<file path="config.mk">
export PLATFORM = asap7
export DESIGN_NAME = hart_seq
export DESIGN_NICKNAME = d
export VERILOG_FILES = /design/src/rtl/hart_seq.sv
export SDC_FILE = /design/constraint.sdc
export NUM_CORES = 1
export LEC_CHECK = 0
export BUFFER_PORTS_ARGS = -buffer_cell BUFx2_ASAP7_75t_R
export CORE_ASPECT_RATIO = 0.8
export CORE_UTILIZATION = 57
export CORNER = WC
export DETAILED_ROUTE_END_ITERATION = 6
export HOLD_SLACK_MARGIN = 2.0
export MAX_ROUTING_LAYER = M5
export PLACE_DENSITY = 0.92
export RECOVER_POWER = 100
export SLEW_MARGIN = 20
export SYNTH_ARGS = -nofsm -noshare
export SYNTH_HDL_FRONTEND = slang
export SYNTH_SLANG_ARGS = --single-unit
</file>
<file path="constraint.sdc">
# times in ps, capacitances in fF
create_clock -name clk -period 780 [get_ports clk]
set_input_delay 78 -clock clk [delete_from_list [all_inputs] [get_ports clk]]
set_output_delay 78 -clock clk [all_outputs]
set_load 2 [all_outputs]
</file>
<file path="src/rtl/hart_seq.sv">
// hart_seq: single-issue instruction sequencer for a simple hart.
// It steps through FETCH -> DECODE -> EXEC -> WB, and from WB either goes
// back to FETCH or stops in HALTED.
// It holds the program counter, the instruction register, the cycle counter
// and the retired-instruction counter.
// Optional feature: define HART_SEQ_TRAP_EN to trap on a misaligned
// next-PC instead of silently clearing the low two bits.
// All outputs are registered. Each output register is loaded from the
// next-state value, so it lines up with the state it decodes.
module hart_seq #(
  parameter int              XLEN     = 32,
  parameter logic [XLEN-1:0] RESET_PC = {XLEN{1'b0}},
  parameter int              CNT_W    = 32
) (
  input  logic             clk,
  input  logic             rst,
  output logic             imem_req,
  output logic [XLEN-1:0]  imem_addr,
  input  logic             imem_ready,
  input  logic [31:0]      imem_rdata,
  output logic [31:0]      instr,
  output logic             instr_valid,
  input  logic             ex_done,
  input  logic             je,
  input  logic [XLEN-1:0]  jmp,
  input  logic             be,
  input  logic [XLEN-1:0]  br_off,
  input  logic             halt,
  output logic             w_enable,
  output logic [XLEN-1:0]  pc,
  output logic [CNT_W-1:0] cycle_cnt,
  output logic [CNT_W-1:0] instret_cnt,
  output logic             halted,
  output logic             trap
);

  typedef enum logic [2:0] {
    IDLE   = 3'd0,
    FETCH  = 3'd1,
    DECODE = 3'd2,
    EXEC   = 3'd3,
    WB     = 3'd4,
    HALTED = 3'd5
  } state_t;

  localparam logic [XLEN-1:0]  PC_STEP    = {{(XLEN-3){1'b0}}, 3'd4};
  localparam logic [XLEN-1:0]  ADDR_ZERO  = {XLEN{1'b0}};
  localparam logic [CNT_W-1:0] CNT_ONE    = {{(CNT_W-1){1'b0}}, 1'b1};
  localparam logic [CNT_W-1:0] CNT_ZERO   = {CNT_W{1'b0}};

  // Next-PC selection. An absolute jump beats a relative branch, and a
  // relative branch beats sequential flow. All adds wrap modulo 2^XLEN.
  function automatic logic [XLEN-1:0] next_pc_f(
    input logic [XLEN-1:0] cur_pc,
    input logic            jump_en,
    input logic [XLEN-1:0] jump_tgt,
    input logic            br_en,
    input logic [XLEN-1:0] br_delta
  );
    logic [XLEN-1:0] res;
    if (jump_en) begin
      res = jump_tgt;
    end else if (br_en) begin
      res = cur_pc + br_delta;
    end else begin
      res = cur_pc + PC_STEP;
    end
    return res;
  endfunction

  state_t           state_r;
  state_t           state_nxt_s;
  logic [XLEN-1:0]  pc_r;
  logic [XLEN-1:0]  pc_nxt_s;
  logic [XLEN-1:0]  target_s;
  logic [31:0]      instr_r;
  logic [31:0]      instr_nxt_s;
  logic             retire_s;
  logic [CNT_W-1:0] cycle_cnt_r;
  logic [CNT_W-1:0] instret_cnt_r;
  logic             imem_req_r;
  logic [XLEN-1:0]  imem_addr_r;
  logic             instr_valid_r;
  logic             w_enable_r;
  logic             halted_r;

`ifdef HART_SEQ_TRAP_EN
  logic             trap_r;
  logic             trap_nxt_s;
`else
  localparam logic [XLEN-1:0] ALIGN_MASK = {{(XLEN-2){1'b1}}, 2'b00};
`endif

  assign target_s = next_pc_f(pc_r, je, jmp, be, br_off);

  // Next-state, next-PC and instruction-capture logic.
  always_comb begin
    state_nxt_s = state_r;
    pc_nxt_s    = pc_r;
    instr_nxt_s = instr_r;
    retire_s    = 1'b0;
`ifdef HART_SEQ_TRAP_EN
    trap_nxt_s  = trap_r;
`endif
    case (state_r)
      IDLE: begin
        state_nxt_s = FETCH;
      end
      FETCH: begin
        if (imem_ready) begin
          instr_nxt_s = imem_rdata;
          state_nxt_s = DECODE;
        end else begin
          state_nxt_s = FETCH;
        end
      end
      DECODE: begin
        state_nxt_s = EXEC;
      end
      EXEC: begin
        // The instruction counts as retired on entry to WB. The new count
        // is then visible during the same cycle as the w_enable strobe.
        if (ex_done) begin
          state_nxt_s = WB;
          retire_s    = 1'b1;
        end else begin
          state_nxt_s = EXEC;
        end
      end
      WB: begin
`ifdef HART_SEQ_TRAP_EN
        if (target_s[1:0] != 2'b00) begin
          trap_nxt_s  = 1'b1;
          state_nxt_s = HALTED;
        end else begin
          pc_nxt_s = target_s;
          if (halt) begin
            state_nxt_s = HALTED;
          end else begin
            state_nxt_s = FETCH;
          end
        end
`else
        pc_nxt_s = target_s & ALIGN_MASK;
        if (halt) begin
          state_nxt_s = HALTED;
        end else begin
          state_nxt_s = FETCH;
        end
`endif
      end
      HALTED: begin
        state_nxt_s = HALTED;
      end
      default: begin
        state_nxt_s = IDLE;
      end
    endcase
  end

  // State, program counter and instruction register.
  always_ff @(posedge clk or negedge rst) begin
    if (!rst) begin
      state_r <= IDLE;
      pc_r    <= RESET_PC;
      instr_r <= 32'h0000_0000;
    end else begin
      state_r <= state_nxt_s;
      pc_r    <= pc_nxt_s;
      instr_r <= instr_nxt_s;
    end
  end

  // Free-running cycle counter (frozen in HALTED) and retired-instruction counter.
  always_ff @(posedge clk or negedge rst) begin
    if (!rst) begin
      cycle_cnt_r   <= CNT_ZERO;
      instret_cnt_r <= CNT_ZERO;
    end else begin
      if (state_r != HALTED) begin
        cycle_cnt_r <= cycle_cnt_r + CNT_ONE;
      end else begin
        cycle_cnt_r <= cycle_cnt_r;
      end
      if (retire_s) begin
        instret_cnt_r <= instret_cnt_r + CNT_ONE;
      end else begin
        instret_cnt_r <= instret_cnt_r;
      end
    end
  end

  // Registered outputs, decoded from the state being entered.
  always_ff @(posedge clk or negedge rst) begin
    if (!rst) begin
      imem_req_r    <= 1'b0;
      imem_addr_r   <= ADDR_ZERO;
      instr_valid_r <= 1'b0;
      w_enable_r    <= 1'b0;
      halted_r      <= 1'b0;
    end else begin
      imem_req_r    <= (state_nxt_s == FETCH);
      imem_addr_r   <= (state_nxt_s == FETCH) ? pc_nxt_s : ADDR_ZERO;
      instr_valid_r <= (state_nxt_s == DECODE);
      w_enable_r    <= (state_nxt_s == WB);
      halted_r      <= (state_nxt_s == HALTED);
    end
  end

`ifdef HART_SEQ_TRAP_EN
  // Sticky misaligned-target trap flag; only reset clears it.
  always_ff @(posedge clk or negedge rst) begin
    if (!rst) begin
      trap_r <= 1'b0;
    end else begin
      trap_r <= trap_nxt_s;
    end
  end

  assign trap = trap_r;
`else
  assign trap = 1'b0;
`endif

  assign imem_req    = imem_req_r;
  assign imem_addr   = imem_addr_r;
  assign instr       = instr_r;
  assign instr_valid = instr_valid_r;
  assign w_enable    = w_enable_r;
  assign pc          = pc_r;
  assign cycle_cnt   = cycle_cnt_r;
  assign instret_cnt = instret_cnt_r;
  assign halted      = halted_r;

endmodule

</file>
==> metrics <==
Hold-fix buffers, CTS=45; starting density of the core=57.8%; GP Congestion=0.678; All-Layer GR Usage=17.5%; failing checks=slew limit; core box area=287 um^2; Worst Skew=9.13 ps; CP arrival=854 ps; H-tree Lvls=4; Max-Cap Viols=0; setup violators final=0; Diodes inserted=0; Power per Cell Area=5450 mW/mm^2; root buf cell=BUFx4; first-pass GRT wire length=6.29 mm; die area=364 um^2; Reg power frac=28.9%; Via Count=13,500; clock share of power=15.5%; Leak=2060 nW; Slew Viols, Final=187; measured slew at the worst slew-check pin=614 ps; Via density=7.37; wire length on M2=1.34 mm; share of total power in combinational logic=55.6%; Primary FF master, synth=DFFASRHQNx1; CTS tree=built; Mapped Cells=1,243; Die Wd=21.1 um; status=complete, but fails checks; Ys Warns=1; DRT Pass-1 Iters=4; Crit path required time=874 ps; setup ws final=19.9 ps; Area Overhead vs Synth=22.2%; M4 WL=600 um; internal power=0.646 mW; pin count of the biggest net entering global routing=90; drt first-iter violations=388; num rows=56; Slew HR=-91.7%; HPWL Detailed=3.05 mm; P_sw=0.457 mW; period utilization=97.5%; routed len/inst=2.25 um; mapped cell area=166 um^2; fraction of power spent switching nets=41.3%; Port Buffers=264; Layout Cells excl Fill=1,831; Setup Fix Bufs, Post-CTS=0; Clock transition at path regs=27 ps; layout cell share with drive strength beyond 1=42.4%; largest vdd supply drop=1.99 mV; sequential cell area=63.3 um^2; Post-layout nets=1,809; drt total wl=4.11 mm; # fillers=1,314; # clock sinks=167; vias in the first global route=12,300; Placed Cells incl. Taps=1,739; Peak Freq=1320 MHz; type of the most critical hold path=in -> reg; post-route DRC violation count=0; crit path kind=reg -> reg; Post-CTS Resized=0; worst-skew pair later-pin latency=128 ps; synth unique cells=36; final hold vios=0; CTS buffer count=17; CP Capture Type=flop; Chip Height=17.3 um; critical-path maximum fanout=6; IO Pins=268; M3 Wirelength=2.02 mm; pre-CTS WS=30.5 ps; DRT antenna net count=0; sequential fraction of the synthesis area=38.1%; Yosys reg bits=167; syn avg cell area=0.134 um^2; crit path time final=760 ps; RSZ-0062 raised after global routing=false; Sum Neg Setup Slack=0 ps; FFs w/ async S/R, synth=100%; multi-input logic area=89.6 um^2; CP Launch Type=flop; Clock Path Buffers=2; remaining global-route overflow=0
layout make-up:
| type | instances | share of cell area [%] |
|---|---|---|
| multi-input cells | 820 | 44.2 |
| flip-flops and latches | 167 | 31.2 |
| clock buffers | 20 | 1.83 |
| repair buffers | 344 | 12.4 |
| well taps | 112 | 1.61 |
| inverters | 188 | 4.08 |
| tie cells | 168 | 3.62 |
| clock inverters | 12 | 1.06 |
critical path: stages (launching register included):
cell and delay [ps]:
DFFASRHQNx1 107, OR5x1 75, OR5x1 107, OR3x1 63, OR4x1 83, OR4x1 74
OR5x1 103, OR5x1 89, XNOR2x1 23
synthesized netlist by cell type, types with 3 or more instances:
library cell | number | area [um^2]
AO22x1 | 12 | 1.57
NOR2x1 | 54 | 4.72
MAJx2 | 17 | 2.23
DFFASRHQNx1 | 167 | 63.3
AND3x1 | 39 | 3.41
OR2x2 | 37 | 3.24
AND2x2 | 107 | 9.36
BUFx2 | 66 | 4.81
NAND2x1 | 44 | 3.85
OR3x1 | 72 | 6.30
OR5x1 | 15 | 1.75
INVx1 | 186 | 8.14
AO211x2 | 4 | 0.933
AND4x1 | 17 | 1.74
NOR3x1 | 3 | 0.481
AOI211x1 | 10 | 1.75
AO221x1 | 17 | 2.48
AO32x1 | 8 | 0.933
XOR2x2 | 4 | 0.642
OAI21x1 | 27 | 3.15
AOI22x1 | 3 | 0.437
AOI21x1 | 18 | 2.10
XNOR2x2 | 100 | 16.0
AO31x2 | 7 | 1.63
OA31x2 | 4 | 0.875
AO21x1 | 104 | 9.10
OA211x2 | 31 | 3.62
OR4x1 | 22 | 2.25
OA21x2 | 37 | 3.78
layout by cell type (no fill, tap or decap), types with 18 or more instances in the layout:
cell type / count
OR3x1: 72
OA21x2: 37
NAND2x1: 44
TIEHIx1: 167
AND3x1: 39
OAI21x1: 27
DFFASRHQNx1: 167
NOR2x1: 54
OR4x1: 22
AND2x2: 107
AOI21x1: 18
INVx1: 184
BUFx2: 344
OR2x2: 37
OA211x2: 31
XNOR2x2: 100
AO21x1: 104
worst paths after layout:
check	start	endpoint	slack, ps	depth (start not counted)
worst max register to register	cycle_cnt[5]$_DFFE_PN0P_	cycle_cnt[31]$_DFFE_PN0P_	20	8
worst min register to register	instret_cnt[28]$_DFFE_PN0P_	instret_cnt[28]$_DFFE_PN0P_	92	1
max in group asynchronous	rst	state_r[0]$_DFF_PN0_	228	4
worst max-delay path	cycle_cnt[5]$_DFFE_PN0P_	cycle_cnt[31]$_DFFE_PN0P_	20	8
worst min-delay path	imem_rdata[28]	instr[28]$_DFFE_PN0P_	9	3
min in group asynchronous	rst	imem_req$_DFF_PN0_	100	3
sequential cells by signal, indices dropped and copies added (netlist names):
name	cells
instr_valid	1
instret_cnt	32
pc	32
halted	1
state_r	3
imem_req	1
instr	32
cycle_cnt	32
imem_addr	32
w_enable	1
power by group through the flow:
stage | Clock (mW) | Combinational (mW) | Sequential [mW]
floorplan | 0 | 0.488 | 0.304
global placement | 0 | 0.592 | 0.319
detailed placement | 0 | 0.599 | 0.321
CTS | 0.171 | 0.606 | 0.317
global route | 0.178 | 0.637 | 0.324
finish | 0.171 | 0.614 | 0.320
routing by layer:
metal	share of wire, %	track usage, %	vias up
M1	-	-	4910
M2	32	31.4	7156
M3	49	27.5	1232
M4	15	3.55	205
M5	3.9	3.43	0
M6	0	-	0
M7	0	-	-
metrics by stage:
stage,hold WS (ps),instance area [um^2],util (%),power [mW]
after global routing,2.57,203,70.6,1.14
after detailed placement,89.2,193,67.1,0.920
after floorplan,49.8,173,-,0.792
after CTS,2.02,202,70.3,1.09
final,9.19,203,70.6,1.11
after global placement,86.4,193,67.1,0.911
cell families after synthesis:
| family | synth area share [%] |
|---|---|
| simple gates | 22.5 |
| xor+xnor | 10.2 |
| flops | 38.1 |
| other cells | 0.0527 |
| fa+ha+maj | 1.34 |
| buf+inv | 7.87 |
| compound gates | 19.9 |
(Power assumes the default switching activity.)
